The PDK used here is IHP SG13G2 with a modified .lib file: the timing, capacitance and power values were changed, while the .lef, .gds and wire RC files are unchanged. All results below are for the modified .lib, and differ from what the original PDK gives.

`src/rtl/hdmi_video_pkg.sv`:
```
// Shared timing defaults and helpers for the HDMI video timing generator.
package hdmi_video_pkg;

  localparam int DEF_H_PIXEL       = 640;
  localparam int DEF_H_FRONT_PORCH = 16;
  localparam int DEF_H_SYNC        = 96;
  localparam int DEF_H_TOT_PIXEL   = 800;
  localparam int DEF_V_PIXEL       = 480;
  localparam int DEF_V_FRONT_PORCH = 10;
  localparam int DEF_V_SYNC        = 2;
  localparam int DEF_V_TOT_PIXEL   = 525;
  localparam int DEF_CNT_W         = 11;
  localparam int DEF_ADDR_W        = 21;
  localparam int DEF_LINE_STRIDE   = 640;
  localparam int DEF_RD_LATENCY    = 2;

  // Stage-0 decode bundle carried through the read-latency delay line.
  typedef struct packed {
    logic hs;
    logic vs;
    logic de;
    logic fs;
    logic ls;
  } stage0_t;

  localparam int STAGE0_W = $bits(stage0_t);

  // Smallest counter width able to hold the largest total count.
  function automatic int min_cnt_w(input int h_tot, input int v_tot);
    int m;
    m = (h_tot > v_tot) ? h_tot : v_tot;
    return $clog2(m + 1);
  endfunction

endpackage

```
`src/rtl/hdmi_video_timing_gen_if.sv`:
```
// Control and pixel-side signal bundle of the video timing generator.
interface hdmi_video_timing_gen_if
  import hdmi_video_pkg::*;
#(
  parameter int CNT_W  = DEF_CNT_W,
  parameter int ADDR_W = DEF_ADDR_W
);
  logic              enable;
  logic [ADDR_W-1:0] base_addr;
  logic [CNT_W-1:0]  counter_x;
  logic [CNT_W-1:0]  counter_y;
  logic              rd_en;
  logic [ADDR_W-1:0] addr;
  logic              pix_de;
  logic              pix_hsync;
  logic              pix_vsync;
  logic              frame_start;
  logic              line_start;

  modport master (
    input  enable, base_addr,
    output counter_x, counter_y, rd_en, addr,
           pix_de, pix_hsync, pix_vsync, frame_start, line_start
  );

  modport slave (
    output enable, base_addr,
    input  counter_x, counter_y, rd_en, addr,
           pix_de, pix_hsync, pix_vsync, frame_start, line_start
  );
endinterface

```
`src/rtl/hdmi_delay_line.sv`:
```
// Fixed-depth register chain; collapses to a plain wire at DEPTH = 0.
module hdmi_delay_line #(
  parameter int WIDTH = 1,
  parameter int DEPTH = 1
) (
  input  logic             clk_i,
  input  logic             rst_i,
  input  logic [WIDTH-1:0] d_i,
  output logic [WIDTH-1:0] q_o
);

  if (DEPTH == 0) begin : g_wire
    logic unused_clk_rst;
    assign unused_clk_rst = clk_i ^ rst_i;
    assign q_o = d_i;
  end else begin : g_regs
    logic [WIDTH-1:0] pipe_q [DEPTH];

    always_ff @(posedge clk_i or posedge rst_i) begin
      if (rst_i) begin
        for (int i = 0; i < DEPTH; i++) pipe_q[i] <= '0;
      end else begin
        pipe_q[0] <= d_i;
        for (int i = 1; i < DEPTH; i++) pipe_q[i] <= pipe_q[i-1];
      end
    end

    assign q_o = pipe_q[DEPTH-1];
  end

endmodule

```
`src/rtl/hdmi_video_timing_gen.sv`:
```
// Video timing counters, sync/DE decode and double-buffered framebuffer
// read addressing, with pixel-side outputs aligned to the read latency.
module hdmi_video_timing_gen
  import hdmi_video_pkg::*;
#(
  parameter int H_PIXEL       = DEF_H_PIXEL,
  parameter int H_FRONT_PORCH = DEF_H_FRONT_PORCH,
  parameter int H_SYNC        = DEF_H_SYNC,
  parameter int H_TOT_PIXEL   = DEF_H_TOT_PIXEL,
  parameter int V_PIXEL       = DEF_V_PIXEL,
  parameter int V_FRONT_PORCH = DEF_V_FRONT_PORCH,
  parameter int V_SYNC        = DEF_V_SYNC,
  parameter int V_TOT_PIXEL   = DEF_V_TOT_PIXEL,
  parameter bit SYNC_POL      = 1'b1,
  parameter int CNT_W         = DEF_CNT_W,
  parameter int ADDR_W        = DEF_ADDR_W,
  parameter int LINE_STRIDE   = DEF_LINE_STRIDE,
  parameter int RD_LATENCY    = DEF_RD_LATENCY
) (
  input  logic                     clk_low,
  input  logic                     reset,
  hdmi_video_timing_gen_if.master  vif
);

  localparam int HS_START = H_PIXEL + H_FRONT_PORCH;
  localparam int HS_END   = HS_START + H_SYNC;
  localparam int VS_START = V_PIXEL + V_FRONT_PORCH;
  localparam int VS_END   = VS_START + V_SYNC;

  if (HS_END > H_TOT_PIXEL) begin : g_bad_h
    $fatal(1, "horizontal active+porch+sync exceeds H_TOT_PIXEL");
  end
  if (VS_END > V_TOT_PIXEL) begin : g_bad_v
    $fatal(1, "vertical active+porch+sync exceeds V_TOT_PIXEL");
  end
  if (LINE_STRIDE < H_PIXEL) begin : g_bad_stride
    $fatal(1, "LINE_STRIDE smaller than H_PIXEL");
  end
  if (RD_LATENCY > 7) begin : g_bad_lat
    $fatal(1, "RD_LATENCY above 7");
  end
  if (CNT_W < min_cnt_w(H_TOT_PIXEL, V_TOT_PIXEL)) begin : g_bad_cnt_w
    $fatal(1, "CNT_W too narrow for the total counts");
  end

  logic [CNT_W-1:0]  x_q, x_d, y_q, y_d;
  logic [ADDR_W-1:0] frame_base_q, frame_base_d;
  logic [ADDR_W-1:0] line_base_q, line_base_d;
  logic [ADDR_W-1:0] addr_q, addr_d;
  stage0_t           s0_q, s0_d, pix_s;
  logic              x_last, y_last;

  assign x_last = (x_q == CNT_W'(H_TOT_PIXEL - 1));
  assign y_last = (y_q == CNT_W'(V_TOT_PIXEL - 1));

  always_comb begin
    x_d          = x_q;
    y_d          = y_q;
    frame_base_d = frame_base_q;
    line_base_d  = line_base_q;
    addr_d       = addr_q;
    s0_d         = '0;
    if (!vif.enable) begin
      x_d          = '0;
      y_d          = '0;
      frame_base_d = vif.base_addr;
      line_base_d  = frame_base_d;
    end else begin
      s0_d.de = (x_q < CNT_W'(H_PIXEL)) && (y_q < CNT_W'(V_PIXEL));
      s0_d.hs = (x_q >= CNT_W'(HS_START)) && (x_q < CNT_W'(HS_END));
      s0_d.vs = (y_q >= CNT_W'(VS_START)) && (y_q < CNT_W'(VS_END));
      s0_d.fs = s0_d.de && (x_q == '0) && (y_q == '0);
      s0_d.ls = s0_d.de && (x_q == '0);
      // Address holds its last value outside the active region.
      if (s0_d.de) addr_d = line_base_q + ADDR_W'(x_q);
      if (x_last) begin
        x_d = '0;
        if (y_last) begin
          y_d          = '0;
          frame_base_d = vif.base_addr;
          line_base_d  = frame_base_d;
        end else begin
          y_d = y_q + 1'b1;
          if (y_q < CNT_W'(V_PIXEL)) line_base_d = line_base_q + ADDR_W'(LINE_STRIDE);
        end
      end else begin
        x_d = x_q + 1'b1;
      end
    end
  end

  always_ff @(posedge clk_low or posedge reset) begin
    if (reset) begin
      x_q          <= '0;
      y_q          <= '0;
      frame_base_q <= '0;
      line_base_q  <= '0;
      addr_q       <= '0;
      s0_q         <= '0;
    end else begin
      x_q          <= x_d;
      y_q          <= y_d;
      frame_base_q <= frame_base_d;
      line_base_q  <= line_base_d;
      addr_q       <= addr_d;
      s0_q         <= s0_d;
    end
  end

  hdmi_delay_line #(
    .WIDTH (STAGE0_W),
    .DEPTH (RD_LATENCY)
  ) u_align (
    .clk_i (clk_low),
    .rst_i (reset),
    .d_i   (s0_q),
    .q_o   (pix_s)
  );

  assign vif.counter_x   = x_q;
  assign vif.counter_y   = y_q;
  assign vif.rd_en       = s0_q.de;
  assign vif.addr        = addr_q;
  assign vif.pix_de      = pix_s.de;
  assign vif.pix_hsync   = pix_s.hs ^ ~SYNC_POL;
  assign vif.pix_vsync   = pix_s.vs ^ ~SYNC_POL;
  assign vif.frame_start = pix_s.fs;
  assign vif.line_start  = pix_s.ls;

endmodule

```
`src/flat_wrapper.sv`:
```
// flat-port wrapper written by rule: the top's interface ports become plain ports
module hdmi_video_timing_gen_flat import hdmi_video_pkg::*;
#(
  parameter int H_PIXEL       = DEF_H_PIXEL,
  parameter int H_FRONT_PORCH = DEF_H_FRONT_PORCH,
  parameter int H_SYNC        = DEF_H_SYNC,
  parameter int H_TOT_PIXEL   = DEF_H_TOT_PIXEL,
  parameter int V_PIXEL       = DEF_V_PIXEL,
  parameter int V_FRONT_PORCH = DEF_V_FRONT_PORCH,
  parameter int V_SYNC        = DEF_V_SYNC,
  parameter int V_TOT_PIXEL   = DEF_V_TOT_PIXEL,
  parameter bit SYNC_POL      = 1'b1,
  parameter int CNT_W         = DEF_CNT_W,
  parameter int ADDR_W        = DEF_ADDR_W,
  parameter int LINE_STRIDE   = DEF_LINE_STRIDE,
  parameter int RD_LATENCY    = DEF_RD_LATENCY
)
  (clk_low, reset, vif_enable, vif_base_addr, vif_counter_x, vif_counter_y, vif_rd_en, vif_addr, vif_pix_de, vif_pix_hsync, vif_pix_vsync, vif_frame_start, vif_line_start);
  hdmi_video_timing_gen_if #(.CNT_W(CNT_W), .ADDR_W(ADDR_W)) vif_i ();
  input  logic clk_low;
  input  logic reset;
  input wire logic [$bits(vif_i.enable)-1:0] vif_enable;
  input wire logic [$bits(vif_i.base_addr)-1:0] vif_base_addr;
  output wire logic [$bits(vif_i.counter_x)-1:0] vif_counter_x;
  output wire logic [$bits(vif_i.counter_y)-1:0] vif_counter_y;
  output wire logic [$bits(vif_i.rd_en)-1:0] vif_rd_en;
  output wire logic [$bits(vif_i.addr)-1:0] vif_addr;
  output wire logic [$bits(vif_i.pix_de)-1:0] vif_pix_de;
  output wire logic [$bits(vif_i.pix_hsync)-1:0] vif_pix_hsync;
  output wire logic [$bits(vif_i.pix_vsync)-1:0] vif_pix_vsync;
  output wire logic [$bits(vif_i.frame_start)-1:0] vif_frame_start;
  output wire logic [$bits(vif_i.line_start)-1:0] vif_line_start;
  assign vif_i.enable = vif_enable;
  assign vif_i.base_addr = vif_base_addr;
  assign vif_counter_x = vif_i.counter_x;
  assign vif_counter_y = vif_i.counter_y;
  assign vif_rd_en = vif_i.rd_en;
  assign vif_addr = vif_i.addr;
  assign vif_pix_de = vif_i.pix_de;
  assign vif_pix_hsync = vif_i.pix_hsync;
  assign vif_pix_vsync = vif_i.pix_vsync;
  assign vif_frame_start = vif_i.frame_start;
  assign vif_line_start = vif_i.line_start;
  hdmi_video_timing_gen #(.H_PIXEL(H_PIXEL), .H_FRONT_PORCH(H_FRONT_PORCH), .H_SYNC(H_SYNC), .H_TOT_PIXEL(H_TOT_PIXEL), .V_PIXEL(V_PIXEL), .V_FRONT_PORCH(V_FRONT_PORCH), .V_SYNC(V_SYNC), .V_TOT_PIXEL(V_TOT_PIXEL), .SYNC_POL(SYNC_POL), .CNT_W(CNT_W), .ADDR_W(ADDR_W), .LINE_STRIDE(LINE_STRIDE), .RD_LATENCY(RD_LATENCY)) u_core (.clk_low(clk_low), .reset(reset), .vif(vif_i));
endmodule
```
`config.mk`:
```
export PLATFORM = ihp-sg13g2
export DESIGN_NAME = hdmi_video_timing_gen_flat
export DESIGN_NICKNAME = d
export VERILOG_FILES = /design/src/rtl/hdmi_video_pkg.sv /design/src/rtl/hdmi_video_timing_gen_if.sv /design/src/rtl/hdmi_delay_line.sv /design/src/rtl/hdmi_video_timing_gen.sv /design/src/flat_wrapper.sv
export SDC_FILE = /design/constraint.sdc
export NUM_CORES = 1
export LEC_CHECK = 0
export ABC_AREA = 1
export BUFFER_PORTS_ARGS = -buffer_cell sg13g2_buf_1
export CAP_MARGIN = 30
export CORE_AREA = 35 35 150 153
export DETAILED_ROUTE_END_ITERATION = 8
export DIE_AREA = 0 0 185 188
export GPL_ROUTABILITY_DRIVEN = 0
export GPL_TIMING_DRIVEN = 0
export LIB_FILES = /design/modified/sg13g2_stdcell_typ_1p20V_25C.lib
export PLACE_DENSITY = 0.8
export SLEW_MARGIN = 10
export SYNTH_ARGS = -nofsm -noshare
export SYNTH_HDL_FRONTEND = slang
export SYNTH_SLANG_ARGS = --single-unit
```
`constraint.sdc`:
```
create_clock -name clk_low -period 5.5 [get_ports clk_low]
set_input_delay 1.65 -clock clk_low [delete_from_list [all_inputs] [get_ports clk_low]]
set_output_delay 1.65 -clock clk_low [all_outputs]
set_load 0.01 [all_outputs]
```
`ihp-sg13g2_excerpts/config.mk`:
```
# From ihp-sg13g2/config.mk (excerpt)
# The design's config.mk overrides what is set with ?=.
export DONT_USE_CELLS += \
sg13g2_lgcp_1 \
sg13g2_sighold \
sg13g2_slgcp_1 \
sg13g2_dfrbp_2
export IO_PLACER_V ?= Metal2
export IO_PLACER_H ?= Metal3
export CORE_MARGIN ?= 17.5
export PLACE_DENSITY ?= 0.65
export MIN_ROUTING_LAYER    ?= Metal2
export MAX_ROUTING_LAYER    ?= Metal5
```
`ihp-sg13g2_excerpts/tech.lef`:
```
# From ihp-sg13g2/lef/sg13g2_tech.lef (excerpt)
LAYER Metal1
  TYPE ROUTING ;
  DIRECTION HORIZONTAL ;
  PITCH 0.42 ;
  WIDTH 0.16 ;
END Metal1
LAYER Metal2
  TYPE ROUTING ;
  DIRECTION VERTICAL ;
  PITCH 0.48 ;
  WIDTH 0.20 ;
END Metal2
LAYER Metal3
  TYPE ROUTING ;
  DIRECTION HORIZONTAL ;
  PITCH 0.42 ;
  WIDTH 0.20 ;
END Metal3
LAYER Metal4
  TYPE ROUTING ;
  DIRECTION VERTICAL ;
  PITCH 0.48 ;
  WIDTH 0.20 ;
END Metal4
LAYER Metal5
  TYPE ROUTING ;
  DIRECTION HORIZONTAL ;
  PITCH 0.42 ;
  WIDTH 0.20 ;
END Metal5
# From ihp-sg13g2/lef/sg13g2_stdcell.lef (excerpt)
SITE CoreSite
  CLASS CORE ;
  SIZE 0.48 BY 3.78 ;
END CoreSite
```
`ihp-sg13g2_excerpts/setRC.tcl`:
```
# From ihp-sg13g2/setRC.tcl (excerpt)
# Resistance in kohm and capacitance in pF, per um of wire. Final timing uses extracted values instead.
set_layer_rc -layer Metal2 -resistance 2.53519E-03 -capacitance 1.69121E-04
set_layer_rc -layer Metal3 -resistance 1.54329E-03 -capacitance 1.82832E-04
set_layer_rc -layer Metal4 -resistance 6.31424E-04 -capacitance 1.66454E-04
set_layer_rc -layer Metal5 -resistance 6.84051E-04 -capacitance 8.57431E-05
set_wire_rc -signal -resistance 2.07259E-03 -capacitance 1.73072E-04
set_wire_rc -clock -resistance 2.48603E-03 -capacitance 1.44812E-04
```
`ihp-sg13g2_excerpts/modified/cells.lib`:
```
/* Modified .lib (not the original IHP SG13G2 values) */
/* An excerpt, not the whole library; the values are the modified ones that the flow read. Cells:
   for some kinds of gate, the type with the most instances after synthesis of run 1. It also covers
   part of the worst setup path after layout of run 1. Some of that path's arcs have their delay
   table, with only the index points near the path's slews and loads. Further tables are examples,
   with their first few index points only. Everything else is left out. */
/* /design/modified/sg13g2_stdcell_typ_1p20V_25C.lib (modified) */
library (sg13g2_stdcell_typ_1p20V_25C) {
  delay_model : table_lookup;
  capacitive_load_unit (1,pf);
  leakage_power_unit : "1pW";
  time_unit : "1ns";
  voltage_unit : "1V";
  nom_voltage : 1.2;
  power_lut_template (POWER_7x7ds1) {
    variable_1 : input_transition_time;
    variable_2 : total_output_net_capacitance;
  }
  lu_table_template (TIMING_DELAY_7x7ds1) {
    variable_1 : input_net_transition;
    variable_2 : total_output_net_capacitance;
  }
  power_lut_template (passive_POWER_7x1ds1) {
    variable_1 : input_transition_time;
  }
  cell (sg13g2_a21oi_1) {
    area : 9.072;
    cell_leakage_power : 92.7264;
    pin (Y) {
      direction : "output";
      function : "!((A1*A2)+B1)";
      timing () {
        related_pin : "A2";
        timing_sense : negative_unate;
        timing_type : combinational;
        cell_fall (TIMING_DELAY_7x7ds1) {
          index_1 ("0.174, 0.3294");
          index_2 ("0.001, 0.0234, 0.039");
          values ( \
            "0.146329, 0.332677, 0.440099", \
            "0.188458, 0.418011, 0.537912" \
          );
        }
      }
      internal_power () {
        related_pin : "B1";
        rise_power (POWER_7x7ds1) {
          index_1 ("0.0186, 0.0966, 0.174");
          index_2 ("0.001, 0.0234");
          values ( \
            "0.00293236, 0.00351742", \
            "0.00285463, 0.00319201", \
            "0.00305599, 0.00309192" \
          );
        }
      }
    }
    pin (A1) {
      direction : "input";
      capacitance : 0.00286322;
      rise_capacitance : 0.00283662;
      fall_capacitance : 0.00288982;
    }
    pin (A2) {
      direction : "input";
      capacitance : 0.00289702;
      rise_capacitance : 0.00294103;
      fall_capacitance : 0.002853;
    }
    pin (B1) {
      direction : "input";
      capacitance : 0.00273438;
      rise_capacitance : 0.00280136;
      fall_capacitance : 0.0026674;
    }
  }
  cell (sg13g2_and3_1) {
    area : 12.7008;
    cell_leakage_power : 126.129;
    pin (X) {
      direction : "output";
      function : "(A*B*C)";
      timing () {
        related_pin : "A";
        timing_sense : positive_unate;
        timing_type : combinational;
        cell_rise (TIMING_DELAY_7x7ds1) {
          index_1 ("0.0186, 0.0966");
          index_2 ("0.001, 0.0234, 0.039");
          values ( \
            "0.0943954, 0.173783, 0.219945", \
            "0.127785, 0.207709, 0.254172" \
          );
        }
      }
    }
    pin (A) {
      direction : "input";
      capacitance : 0.00238358;
      rise_capacitance : 0.00237688;
      fall_capacitance : 0.00239026;
    }
    pin (B) {
      direction : "input";
      capacitance : 0.00236355;
      rise_capacitance : 0.00240314;
      fall_capacitance : 0.00232395;
    }
    pin (C) {
      direction : "input";
      capacitance : 0.00237113;
      rise_capacitance : 0.00242201;
      fall_capacitance : 0.00232025;
    }
  }
  cell (sg13g2_buf_1) {
    area : 7.2576;
    cell_leakage_power : 93.7694;
    pin (X) {
      direction : "output";
      function : "A";
      timing () {
        related_pin : "A";
        timing_sense : positive_unate;
        timing_type : combinational;
        cell_rise (TIMING_DELAY_7x7ds1) {
          index_1 ("0.0186, 0.0966, 0.174, 0.3294");
          index_2 ("0.001, 0.0234, 0.039, 0.0648");
          values ( \
            "0.0616291, 0.142991, 0.197025, 0.286216", \
            "0.102888, 0.185043, 0.239165, 0.328216", \
            "0.128697, 0.211766, 0.265785, 0.354986", \
            "0.164806, 0.251353, 0.305271, 0.394068" \
          );
        }
      }
    }
    pin (A) {
      direction : "input";
      capacitance : 0.00224076;
      rise_capacitance : 0.0022698;
      fall_capacitance : 0.00221171;
    }
  }
  cell (sg13g2_dfrbpq_1) {
    area : 48.9888;
    cell_leakage_power : 377.782;
    pin (Q) {
      direction : "output";
      function : "IQ";
      timing () {
        related_pin : "CLK";
        timing_sense : non_unate;
        timing_type : rising_edge;
        cell_rise (TIMING_DELAY_7x7ds1) {
          index_1 ("0.0186, 0.0966");
          index_2 ("0.001, 0.0234, 0.039");
          values ( \
            "0.286051, 0.405447, 0.484716", \
            "0.354806, 0.475255, 0.554735" \
          );
        }
      }
    }
    pin (CLK) {
      direction : "input";
      capacitance : 0.00285277;
      rise_capacitance : 0.00305843;
      fall_capacitance : 0.00261283;
      internal_power () {
        rise_power (passive_POWER_7x1ds1) {
          index_1 ("0.0186, 0.0966");
          values ( \
            "0.0182272, 0.0175898" \
          );
        }
      }
    }
    pin (D) {
      direction : "input";
      capacitance : 0.00146221;
      rise_capacitance : 0.00145182;
      fall_capacitance : 0.00147261;
    }
    pin (RESET_B) {
      direction : "input";
      capacitance : 0.00523926;
      rise_capacitance : 0.00524949;
      fall_capacitance : 0.00523073;
    }
    ff (IQ,IQN) {
      clear : "RESET_B'";
      clocked_on : "CLK";
      next_state : "D";
    }
  }
  cell (sg13g2_inv_1) {
    area : 5.4432;
    cell_leakage_power : 47.2524;
    pin (Y) {
      direction : "output";
      function : "!(A)";
      timing () {
        related_pin : "A";
        timing_sense : negative_unate;
        timing_type : combinational;
        cell_rise (TIMING_DELAY_7x7ds1) {
          index_1 ("0.3294, 0.6408");
          index_2 ("0.001, 0.0234, 0.039");
          values ( \
            "0.099549, 0.345201, 0.447791", \
            "0.122343, 0.467676, 0.605992" \
          );
        }
      }
    }
    pin (A) {
      direction : "input";
      capacitance : 0.00283878;
      rise_capacitance : 0.00289001;
      fall_capacitance : 0.00278755;
    }
  }
  cell (sg13g2_mux2_1) {
    area : 18.144;
    cell_leakage_power : 187.218;
    pin (X) {
      direction : "output";
      function : "(!S*A0)+(S*A1)";
      timing () {
        related_pin : "A0";
        timing_sense : positive_unate;
        timing_type : combinational;
        cell_rise (TIMING_DELAY_7x7ds1) {
          index_1 ("0.0186, 0.0966, 0.174");
          index_2 ("0.001, 0.0234, 0.039");
          values ( \
            "0.107312, 0.203237, 0.263532", \
            "0.155551, 0.251927, 0.312353", \
            "0.188377, 0.285966, 0.346587" \
          );
        }
      }
    }
    pin (A0) {
      direction : "input";
      capacitance : 0.00314202;
      rise_capacitance : 0.00319;
      fall_capacitance : 0.00309403;
    }
    pin (A1) {
      direction : "input";
      capacitance : 0.00325961;
      rise_capacitance : 0.0033074;
      fall_capacitance : 0.00321182;
    }
    pin (S) {
      direction : "input";
      capacitance : 0.00570685;
      rise_capacitance : 0.00575915;
      fall_capacitance : 0.00565455;
    }
  }
  cell (sg13g2_nand2_1) {
    area : 7.2576;
    cell_leakage_power : 80.4331;
    pin (Y) {
      direction : "output";
      function : "!(A*B)";
      timing () {
        related_pin : "B";
        timing_sense : negative_unate;
        timing_type : combinational;
        cell_fall (TIMING_DELAY_7x7ds1) {
          index_1 ("0.174, 0.3294");
          index_2 ("0.0234, 0.039, 0.0648");
          values ( \
            "0.349519, 0.469924, 0.660325", \
            "0.440703, 0.576175, 0.779978" \
          );
        }
      }
    }
    pin (A) {
      direction : "input";
      capacitance : 0.00343426;
      rise_capacitance : 0.00348389;
      fall_capacitance : 0.00338462;
    }
    pin (B) {
      direction : "input";
      capacitance : 0.00354396;
      rise_capacitance : 0.00368428;
      fall_capacitance : 0.00340364;
    }
  }
  cell (sg13g2_nor2_1) {
    area : 7.2576;
    cell_leakage_power : 72.9727;
    pin (Y) {
      direction : "output";
      function : "!(A+B)";
      internal_power () {
        related_pin : "B";
        rise_power (POWER_7x7ds1) {
          index_1 ("0.0186, 0.0966, 0.174");
          index_2 ("0.001, 0.0234, 0.039");
          values ( \
            "0.0029629, 0.00351708, 0.00352041", \
            "0.00285225, 0.00318111, 0.00322822", \
            "0.00305664, 0.00315177, 0.00317702" \
          );
        }
      }
    }
    pin (A) {
      direction : "input";
      capacitance : 0.00282783;
      rise_capacitance : 0.00280133;
      fall_capacitance : 0.00285434;
    }
    pin (B) {
      direction : "input";
      capacitance : 0.00271473;
      rise_capacitance : 0.00278328;
      fall_capacitance : 0.00264617;
    }
  }
  cell (sg13g2_nor4_1) {
    area : 10.8864;
    pin (Y) {
      direction : "output";
      function : "!(A+B+C+D)";
      timing () {
        related_pin : "A";
        timing_sense : negative_unate;
        timing_type : combinational;
        cell_rise (TIMING_DELAY_7x7ds1) {
          index_1 ("0.0966, 0.174, 0.3294, 0.6408");
          index_2 ("0.001, 0.0234");
          values ( \
            "0.263971, 0.764219", \
            "0.295482, 0.800326", \
            "0.338507, 0.864235", \
            "0.390572, 0.970984" \
          );
        }
      }
    }
    pin (A) {
      direction : "input";
      capacitance : 0.00277768;
      rise_capacitance : 0.00274573;
      fall_capacitance : 0.00280961;
    }
    pin (B) {
      direction : "input";
      capacitance : 0.00279279;
      rise_capacitance : 0.0027843;
      fall_capacitance : 0.00280127;
    }
    pin (C) {
      direction : "input";
      capacitance : 0.00276427;
      rise_capacitance : 0.00277714;
      fall_capacitance : 0.00275139;
    }
    pin (D) {
      direction : "input";
      capacitance : 0.00263431;
      rise_capacitance : 0.00271975;
      fall_capacitance : 0.00254888;
    }
  }
  cell (sg13g2_o21ai_1) {
    area : 9.072;
    cell_leakage_power : 98.7792;
    pin (Y) {
      direction : "output";
      function : "!((A1+A2)*B1)";
      timing () {
        related_pin : "A1";
        timing_sense : negative_unate;
        timing_type : combinational;
        cell_rise (TIMING_DELAY_7x7ds1) {
          index_1 ("0.0186, 0.0966, 0.174");
          index_2 ("0.001, 0.0234, 0.039");
          values ( \
            "0.116304, 0.389111, 0.575912", \
            "0.165906, 0.445496, 0.632789", \
            "0.198158, 0.493751, 0.68173" \
          );
        }
      }
    }
    pin (A1) {
      direction : "input";
      capacitance : 0.00364127;
      rise_capacitance : 0.00374131;
      fall_capacitance : 0.00354123;
    }
    pin (A2) {
      direction : "input";
      capacitance : 0.00360785;
      rise_capacitance : 0.00380974;
      fall_capacitance : 0.00340595;
    }
    pin (B1) {
      direction : "input";
      capacitance : 0.0034664;
      rise_capacitance : 0.00356359;
      fall_capacitance : 0.00336921;
    }
  }
  cell (sg13g2_or2_1) {
    area : 9.072;
    cell_leakage_power : 109.15;
    pin (X) {
      direction : "output";
      function : "(A+B)";
      timing () {
        related_pin : "A";
        timing_sense : positive_unate;
        timing_type : combinational;
        cell_rise (TIMING_DELAY_7x7ds1) {
          index_1 ("0.0186, 0.0966, 0.174");
          index_2 ("0.001, 0.0234");
          values ( \
            "0.062567, 0.135799", \
            "0.103819, 0.177631", \
            "0.130422, 0.205199" \
          );
        }
      }
    }
    pin (A) {
      direction : "input";
      capacitance : 0.00269094;
      rise_capacitance : 0.00268064;
      fall_capacitance : 0.00270123;
    }
    pin (B) {
      direction : "input";
      capacitance : 0.00250386;
      rise_capacitance : 0.00256037;
      fall_capacitance : 0.00244734;
    }
  }
  cell (sg13g2_xnor2_1) {
    area : 14.5152;
    cell_leakage_power : 148.023;
    pin (Y) {
      direction : "output";
      function : "!(A^B)";
      timing () {
        related_pin : "A";
        timing_sense : non_unate;
        timing_type : combinational;
        cell_rise (TIMING_DELAY_7x7ds1) {
          index_1 ("0.0186, 0.0966, 0.174");
          index_2 ("0.001, 0.0234");
          values ( \
            "0.0756106, 0.259117", \
            "0.113894, 0.30383", \
            "0.137676, 0.34245" \
          );
        }
      }
    }
    pin (A) {
      direction : "input";
      capacitance : 0.00522826;
      rise_capacitance : 0.00525913;
      fall_capacitance : 0.0051974;
    }
    pin (B) {
      direction : "input";
      capacitance : 0.00473213;
      rise_capacitance : 0.00475194;
      fall_capacitance : 0.00471232;
    }
  }
}
```
Results with the modified .lib:
Yosys cells after proc, flatten, opt, wreduce, memory -nomap -nowiden
Index checks and enable logic that the tools add are counted.

word-level totals
  register bits = 79
  output and inout bits = 49
  logic and storage cells = 44

cells by class
  $add $sub $neg = 4
  eq/ne operators = 4
  muxes and demuxes = 10
  $lt $le $gt $ge = 6
  reduce and logical (&&, ||, !) cells = 9

operators with widths
  operator                count
  $mux 21                 4
  $mux 11                 5
  $add 11x1->11 const B   2
  $eq 11x10->1 const B    2
  $logic_not 11->1        2
  $lt 11x10->1 const B    2
  $lt 11x9->1 const B     2
  $add 21x10->21 const B  1
  $add 21x11->21          1
  $ge 11x10->1 const B    1
  $ge 11x9->1 const B     1
  $logic_and 1x1->1       5
  $mux 5                  1
  $reduce_and 2->1        2
  $ne 3x1->1 const B      1
  $ne 2x1->1 const B      1

Longest topological paths before layout
Gate-level depths: netlist of run 1.

  depth in word-level cells = 5
  gate-level depth with buffers = 18

Hierarchy
Synthesis of run 1 repeated with hierarchy kept, for this count alone.

second synthesis, totals
  cells, all modules = 476
  area total of the unflattened synthesis = 7279.0 sq um

by module, submodules not included
  module                 sequential area each (sq um)  instances  cells an instance  area each (sq um)
  hdmi_video_timing_gen  3380.2                        1          460                6741.9
  hdmi_delay_line        489.9                         1          16                 537.1

Least setup slack after synthesis of run 1
No wires, ideal clock.

  path type = input to register
  start = in vif_enable
  end = reg u_core.addr_q[7] (netlist: u_core.vif.addr[7])
  stages on the path = 7
  data required time = 5.248 ns
  buffers on the path = 2
  slack = 2.161 ns
  library setup time = 0.252 ns
  arrival time = 3.087 ns
  path through = inv_1 -> nor4_1 -> nand2_1 -> inv_1 -> buf_1 -> buf_1 -> a21oi_1

on the way
  word-level cells in the longest chain between the ends = 1

ends and longest elaborated chain
  element                     line                          source
  from (decl)                 flat_wrapper.sv:22            input wire logic [$bits(vif_i.enable)-1:0] vif_enable;
  $reduce_and 2->1 (no line)  -
  to (signal assigned)        hdmi_video_timing_gen.sv:105  addr_q <= addr_d;
  to (decl)                   hdmi_video_timing_gen.sv:49   logic [ADDR_W-1:0] addr_q, addr_d;

No other way between the ends.
A chain may end at the register's enable or synchronous reset.

Worst setup path after layout of run 1
  start = in vif_enable
  end = reg u_core.addr_q[10] (netlist: u_core.vif.addr[10])

The elaborated chain is that of the path after synthesis.

Cells and area after synthesis of run 1, for the excerpt's cell types
cells by type
  cell                           count  area of all instances (sq um)
  dfrbpq_1                       79     3870.1
  inv_1                          68     370.1
  nor2_1                         61     442.7
  a21oi_1                        42     381.0
  nand2_1                        40     290.3
  o21ai_1                        17     154.2
  xnor2_1                        12     174.2
  and3_1                         9      114.3
  nor4_1                         8      87.1
  buf_1                          6      43.5
  or2_1                          5      45.4
  mux2_1                         4      72.6
  types not in the excerpt (19)  109    1162.5
  total                          460    7208.1

Slew, load and delay along the final worst setup path of run 1
With extracted wires. A load is pins plus wire; the timer also models wire resistance, so a delay can differ from the table's value at that load.

start of the path
  path type = input to register
  arrival at the input port = 1.6500 ns

arc by arc
  cell     timing arc  edge in and out  wire delay to the input (ns)  slew at the input (ns)  load (pF)  arc delay (ns)  output arrival (ns)
  buf_1    A -> X      rise -> rise     0.0001                        0.0001                  0.0401     0.1902          1.8403
  inv_1    A -> Y      rise -> fall     0.0009                        0.2089                  0.0244     0.2693          2.1105
  nor4_1   A -> Y      fall -> rise     0.0001                        0.1892                  0.0054     0.3981          2.5088
  nand2_1  B -> Y      rise -> fall     0.0000                        0.3100                  0.0401     0.5702          3.0790
  inv_1    A -> Y      fall -> rise     0.0019                        0.4870                  0.0159     0.3082          3.3891
  buf_1    A -> X      rise -> rise     0.0001                        0.2574                  0.0116     0.1882          3.5775
  buf_1    A -> X      rise -> rise     0.0001                        0.0758                  0.0335     0.2087          3.7863
  buf_1    A -> X      rise -> rise     0.0001                        0.1761                  0.0113     0.1673          3.9537
  buf_1    A -> X      rise -> rise     0.0001                        0.0719                  0.0369     0.2182          4.1720
  a21oi_1  A2 -> Y     rise -> fall     0.0006                        0.1930                  0.0042     0.1784          4.3510

at the end point
  arrival time = 4.3510 ns
  data required time = 5.6738 ns
  slack = 1.3228 ns

Results with the modified .lib:
==> flow_summary.json, run 1 <==
{
  "status": "finished, violations left",
  "violations": "max-fanout violations",
  "yosys_warnings": 1,
  "routed_wl_um": 14800,
  "vdd_drop_max_mv": 3.18,
  "power_density_nw_per_um2": 232,
  "layout-drive-gt1-share_pct": 8.51,
  "syn-num-nets": 484,
  "fmax_mhz": 239,
  "period_minus_slack_ps": 4180,
  "io_pins": 73,
  "cts_buffer_depth": 2,
  "yosys_most_used_dff": "dfrbpq_1",
  "post_drt_via_cell_ratio": 5.94,
  "ant_nets": 0,
  "use_metal3_pct": 9.83,
  "synth_area_um2": 7210,
  "syn_to_final_growth_pct": 15.4,
  "grt_pass1_vias": 3561,
  "start_util_pct": 55.4,
  "critPathKind": "input pin to flip-flop",
  "die_w_um": 185,
  "leakage_nw": 397,
  "postLayoutCoreUtil_pct": 63.9,
  "drv_fanout": 1,
  "yosys.cell_types.count": 31,
  "synth_seq_cells": 79,
  "slew_viol_final": 0,
  "clkSinkCount": 79,
  "insertion_delay_ps": 430,
  "core-area_um2": 13000,
  "postCtsHoldBufs": 0,
  "drc": 0,
  "grt_max_degree": 17,
  "portBuffers": 72,
  "synth_top_area_cell": "dfrbpq_1",
  "rsz0062_at_grt": "no",
  "cp_slowest_cell": "nand2_1",
  "cts-htree-levels": 4,
  "cp_max_fo": 8,
  "gr-usage-metal4_pct": 0,
  "synth_area_per_cell_um2": 15.7,
  "synthTopCellsByArea": "dfrbpq_1 (54%), nor2_1 (6.1%), a21oi_1 (5.3%), inv_1 (5.1%), nand2_1 (4.0%)",
  "finalHoldViolCount": 0,
  "place_ws_ps": 925,
  "row_count": 30,
  "wl_metal2_um": 7770,
  "cp-end-kind": "flip-flop",
  "metal4_length_um": 207,
  "clk_transition_reported_paths_ps": 40,
  "synth_cells": 460,
  "diodes": 0,
  "period_share_pct": 75.9,
  "cts_setup_buffers": 0,
  "cap_violations": 0,
  "slew_headroom_pct": 77.6,
  "clock_skew_ps": 6.51,
  "numCtsBuffers": 17,
  "grt.total_usage_pct": 5.77,
  "path_delay_family": "buffers and inverters",
  "metal3_length_um": 6810,
  "drt_pre_antenna_iters": 4,
  "drtIter0Drc": 116,
  "grt.metal2_usage_pct": 13.6,
  "cp-start-kind": "input pin",
  "hp-class": "flip-flop to flip-flop",
  "cpPeakStageDelay_ps": 570,
  "arrival_ps": 4350,
  "yosys.cell_count.top_type": "dfrbpq_1",
  "cts_root_buf": "buf_4",
  "dp_hpwl_um": 12200,
  "path_buf_inv": 7,
  "wl_per_cell_um": 25.7,
  "crit_top_cell": "buf_1",
  "worst_slack_ps": 1320,
  "netlist_top_cells_count": "dfrbpq_1 (79), inv_1 (68), nor2_1 (61), a21oi_1 (42), nand2_1 (40)",
  "busiest_layer": "Metal2",
  "setup_viol": 0,
  "die-area_um2": 34800,
  "dieHeight_um": 188,
  "grt_remaining_overflow": 0,
  "num_vias": 3424,
  "antenna_found_initial": 0,
  "cp_cell_sequence": "buf_1, inv_1, nor4_1, nand2_1, inv_1, buf_1, buf_1, buf_1, buf_1, a21oi_1",
  "required_ps": 5670,
  "num_tap_cells": 0,
  "grt_pass1_wl_um": 22900,
  "fin_nets": 601,
  "netlist.area_leader.share_pct": 53.7,
  "cts_tree": "built",
  "post_cts_resized": 0,
  "tightest_slew_ps": 562,
  "hold_ws_ps": 364,
  "yosysSeqAreaShare_pct": 53.7
}
per-stage QoR:
| stage | cell area [um^2] | setup TNS (ps) | std cells | power, mW |
|---|---|---|---|---|
| detailed placement | 7920 | 0 | 558 | 1.59 |
| CTS | 8320 | 0 | 576 | 1.94 |
| finish | 8320 | 0 | 576 | 1.93 |
| global route | 8320 | 0 | 576 | 1.98 |
| floorplan | 7210 | 0 | 460 | 1.54 |
| global placement | 7730 | -146 | 532 | 1.59 |
placed cells by master, fill, tap and decap left out, types with 7 or more instances in the layout:
cell	instances
a21oi_1	42
a22oi_1	14
and2_1	7
and3_1	9
buf_1	104
buf_8	16
dfrbpq_1	79
inv_1	69
nand2_1	40
nand2_2	7
nand3_1	9
nor2_1	61
nor2_2	8
nor3_1	23
nor4_1	8
o21ai_1	17
xnor2_1	12
xor2_1	11
cell families after synthesis:
logic type | Yosys count | share of synthesized area, %
muxes | 4 | 1.01
AOI/OAI and AO/OA | 77 | 10.3
DFF | 79 | 53.7
xor gates and xnor gates | 23 | 4.63
and+or+nand+nor | 192 | 23.1
buffers and inverters | 85 | 7.25
metal layers:
layer / up-vias / share of wire (%)
Metal1: 1796 / -
Metal2: 1571 / 52
Metal3: 55 / 46
Metal4: 2 / 1.4
Metal5: - / 0.12
report_power, final:
| part | total [mW] | switching (mW) | internal, mW |
|---|---|---|---|
| Combinational | 0.152 | 0.0872 | 0.0647 |
| Clock | 0.357 | 0.146 | 0.211 |
| Sequential | 1.42 | 0.0266 | 1.39 |
| Total | 1.93 | 0.260 | 1.67 |
final timing paths:
check,from,slack [ps],endpoint,cells past startpoint
hold / removal,u_core.u_align.g_regs.pipe_q[5],360,u_core.u_align.q_o[0],0
max in group asynchronous,reset,2750,u_core.vif.counter_y[10],6
hold reg to reg,u_core.u_align.g_regs.pipe_q[5],360,u_core.u_align.q_o[0],0
min in group asynchronous,reset,1910,u_core.vif.addr[6],4
setup reg to reg,u_core.vif.counter_y[4],1900,u_core.line_base_q[4],12
setup / recovery,vif_enable,1320,u_core.vif.addr[10],10
sequential cells by signal (all words and copies together) (netlist names):
signal                        flops
u_core.line_base_q               21
u_core.s0_q                       4
u_core.u_align.g_regs.pipe_q      5
u_core.u_align.q_o                5
u_core.vif.addr                  21
u_core.vif.counter_x             11
u_core.vif.counter_y             11
u_core.vif.rd_en                  1
layout make-up:
cell class                 count  area (um^2)
clock buffer                  17          392
multi-input combinational    296         2820
timing repair buffer          98          711
inverter                      76          446
sequential                    79         3870
clock inverter                 1         5.44
buffer                         9         76.2
fill                         667         4690
worst reg2reg max path, delay by kind of cell (launching register included):
family | cells | stage delay, ps
mux | 1 | 310
flops | 1 | 380
simple gates | 5 | 1290
buf+inv | 6 | 1400
No activity file was read; power rests on OpenSTA's default activity.
==> run 2, diff against run 1 <==
--- a/config.mk
+++ b/config.mk
@@ -8,13 +8,13 @@
 export ABC_AREA = 1
 export BUFFER_PORTS_ARGS = -buffer_cell sg13g2_buf_1
 export CAP_MARGIN = 30
-export CORE_AREA = 35 35 150 153
+export CORE_AREA = 35 35 155 158
 export DETAILED_ROUTE_END_ITERATION = 8
-export DIE_AREA = 0 0 185 188
+export DIE_AREA = 0 0 190 193
 export GPL_ROUTABILITY_DRIVEN = 0
 export GPL_TIMING_DRIVEN = 0
 export LIB_FILES = /design/modified/sg13g2_stdcell_typ_1p20V_25C.lib
-export PLACE_DENSITY = 0.8
+export PLACE_DENSITY = 0.77
 export SLEW_MARGIN = 10
 export SYNTH_ARGS = -nofsm -noshare
 export SYNTH_HDL_FRONTEND = slang
==> constraint.sdc (replaced) <==
create_clock -name clk_low -period 3.5 [get_ports clk_low]
set_input_delay 1.05 -clock clk_low [delete_from_list [all_inputs] [get_ports clk_low]]
set_output_delay 1.05 -clock clk_low [all_outputs]
set_load 0.01 [all_outputs]
Results with the modified .lib:
==> flow_summary.json, run 2 (synthesis results as in run 1) <==
{
  "cp-end-kind": "flip-flop",
  "clk_transition_reported_paths_ps": 40,
  "cp_slowest_cell": "dfrbpq_1",
  "grt_pass1_wl_um": 23000,
  "antenna_found_initial": 0,
  "drtIter0Drc": 171,
  "hp-class": "flip-flop to flip-flop",
  "rr_endpoint": "u_core.line_base_q[1]",
  "insertion_delay_ps": 420,
  "diodes": 0,
  "slew_viol_final": 0,
  "numCtsBuffers": 17,
  "start_util_pct": 51.5,
  "dieHeight_um": 193,
  "die-area_um2": 36700,
  "critPathKind": "flip-flop to flip-flop",
  "rrSetupSlack_ps": 180,
  "cap_violations": 0,
  "grt_max_degree": 17,
  "ant_nets": 0,
  "rr_startpoint": "u_core.vif.counter_y[4]",
  "cp_max_fo": 8,
  "cts_buffer_depth": 2,
  "num_vias": 3437,
  "dp_hpwl_um": 12300,
  "min_from": "u_core.u_align.g_regs.pipe_q[9]",
  "p_total_mw": 3.03,
  "grt.total_usage_pct": 5.56,
  "r2r_cells": 12,
  "cpPeakStageDelay_ps": 380,
  "post_drt_via_cell_ratio": 5.90,
  "busiest_layer": "Metal2",
  "period_minus_slack_ps": 3320,
  "grt_remaining_overflow": 0,
  "tns_ps": 0,
  "drt_pre_antenna_iters": 4,
  "wl_per_cell_um": 25.9,
  "most-common-layout-cells": "buf_1 (108), dfrbpq_1 (79), inv_1 (68), nor2_1 (61), a21oi_1 (42)",
  "leakage_nw": 473,
  "clkSinkCount": 79,
  "gr-usage-metal4_pct": 0,
  "grt_pass1_vias": 3408,
  "row_count": 31,
  "io_pins": 73,
  "slew_headroom_pct": 77.4,
  "routed_wl_um": 15100,
  "cp_cell_sequence": "inv_1, nand4_1, nor2_2, nand3_1, nand2_2, inv_4, nor2_2, buf_2, buf_1, buf_4, buf_2, mux2_1",
  "portBuffers": 72,
  "grt.metal2_usage_pct": 13.6,
  "final_common_cell": "buf_1",
  "violations": "max-fanout violations",
  "whs_path_depth": 0,
  "fin_nets": 608,
  "clock_skew_ps": 3.59,
  "required_ps": 3700,
  "min_to": "u_core.u_align.q_o[4]",
  "finalHoldViolCount": 0,
  "die_w_um": 190,
  "drv_fanout": 1,
  "postCtsHoldBufs": 0,
  "status": "finished, violations left",
  "syn_to_final_growth_pct": 16.4,
  "cts_tree": "built",
  "core-area_um2": 14000,
  "cp-start-kind": "flip-flop",
  "fmax_mhz": 301,
  "cts-htree-levels": 4,
  "arrival_ps": 3520,
  "tightest_slew_ps": 568,
  "vdd_drop_max_mv": 4.17,
  "setup_viol": 0,
  "num_tap_cells": 0,
  "period_share_pct": 94.9,
  "cts_root_buf": "buf_4",
  "layout-drive-gt1-share_pct": 9.26,
  "drc": 0,
  "use_metal3_pct": 9.14,
  "power_density_nw_per_um2": 361
}
run 2: cell types whose count changed in the layout (fill, tap and decap cells not counted):
cell     change
buf_2        +1
nand2_2      +1
nand2_1      -1
inv_1        -1
buf_4        +2
buf_1        +4
inv_4        +1
run 2: what timing repair did:
action                                  in CTS  in global routing
setup buffers                                1                  6
pin swaps                                    2                  1
resized for setup                            2                  1
endpoints found under the setup margin      15                 21
run 2: stage by stage:
| step | util [%] | setup slack, ps | std cells | instance area, um^2 | hold slack (ps) |
|---|---|---|---|---|---|
| final | 59.9 | 177 | 583 | 8390 | 366 |
| after global routing | 59.9 | -20.9 | 583 | 8390 | 375 |
| after CTS | 59.5 | 51.9 | 577 | 8330 | 367 |
| after detailed placement | 56.6 | -484 | 558 | 7920 | 345 |
| after global placement | 55.2 | -206 | 532 | 7730 | 346 |
| after floorplan | - | 732 | 460 | 7210 | 344 |
run 2: worst max path at each step:
stage	cells after the start	endpoint	startpoint	slack [ps]
after floorplan	1	u_core.line_base_q[0]	reset	730
after global placement	8	u_core.vif.addr[10]	vif_enable	-210
after detailed placement	10	u_core.vif.addr[10]	vif_enable	-480
after CTS	12	u_core.line_base_q[1]	u_core.vif.counter_y[4]	50
after global routing	12	u_core.line_base_q[0]	u_core.vif.counter_y[4]	-20
final	12	u_core.line_base_q[1]	u_core.vif.counter_y[4]	180
run 2: report_power, final:
group	internal [mW]	switching (mW)
Sequential	2.19	0.0428
Combinational	0.104	0.141
Clock	0.331	0.224
run 2: critical path: cells and delay by family, from the launching register on:
| family | cells | cell delay, ps |
|---|---|---|
| simple gates | 5 | 1250 |
| mux | 1 | 290 |
| buf+inv | 6 | 1180 |
| flops | 1 | 380 |
run 2: layout make-up:
type / instances / area (um^2)
Multi-Input combinational cell: 296 / 2820
Clock inverter: 1 / 5.44
Sequential cell: 79 / 3870
Fill cell: 747 / 5610
Inverter: 76 / 452
Clock buffer: 17 / 392
Timing Repair Buffer: 105 / 778
Buffer: 9 / 76.2
run 2: per-layer routing:
metal / wire length (um) / vias to the layer above
Metal5: 0 / -
Metal4: 374 / 0
Metal3: 6900 / 67
Metal2: 7800 / 1546
Metal1: - / 1824
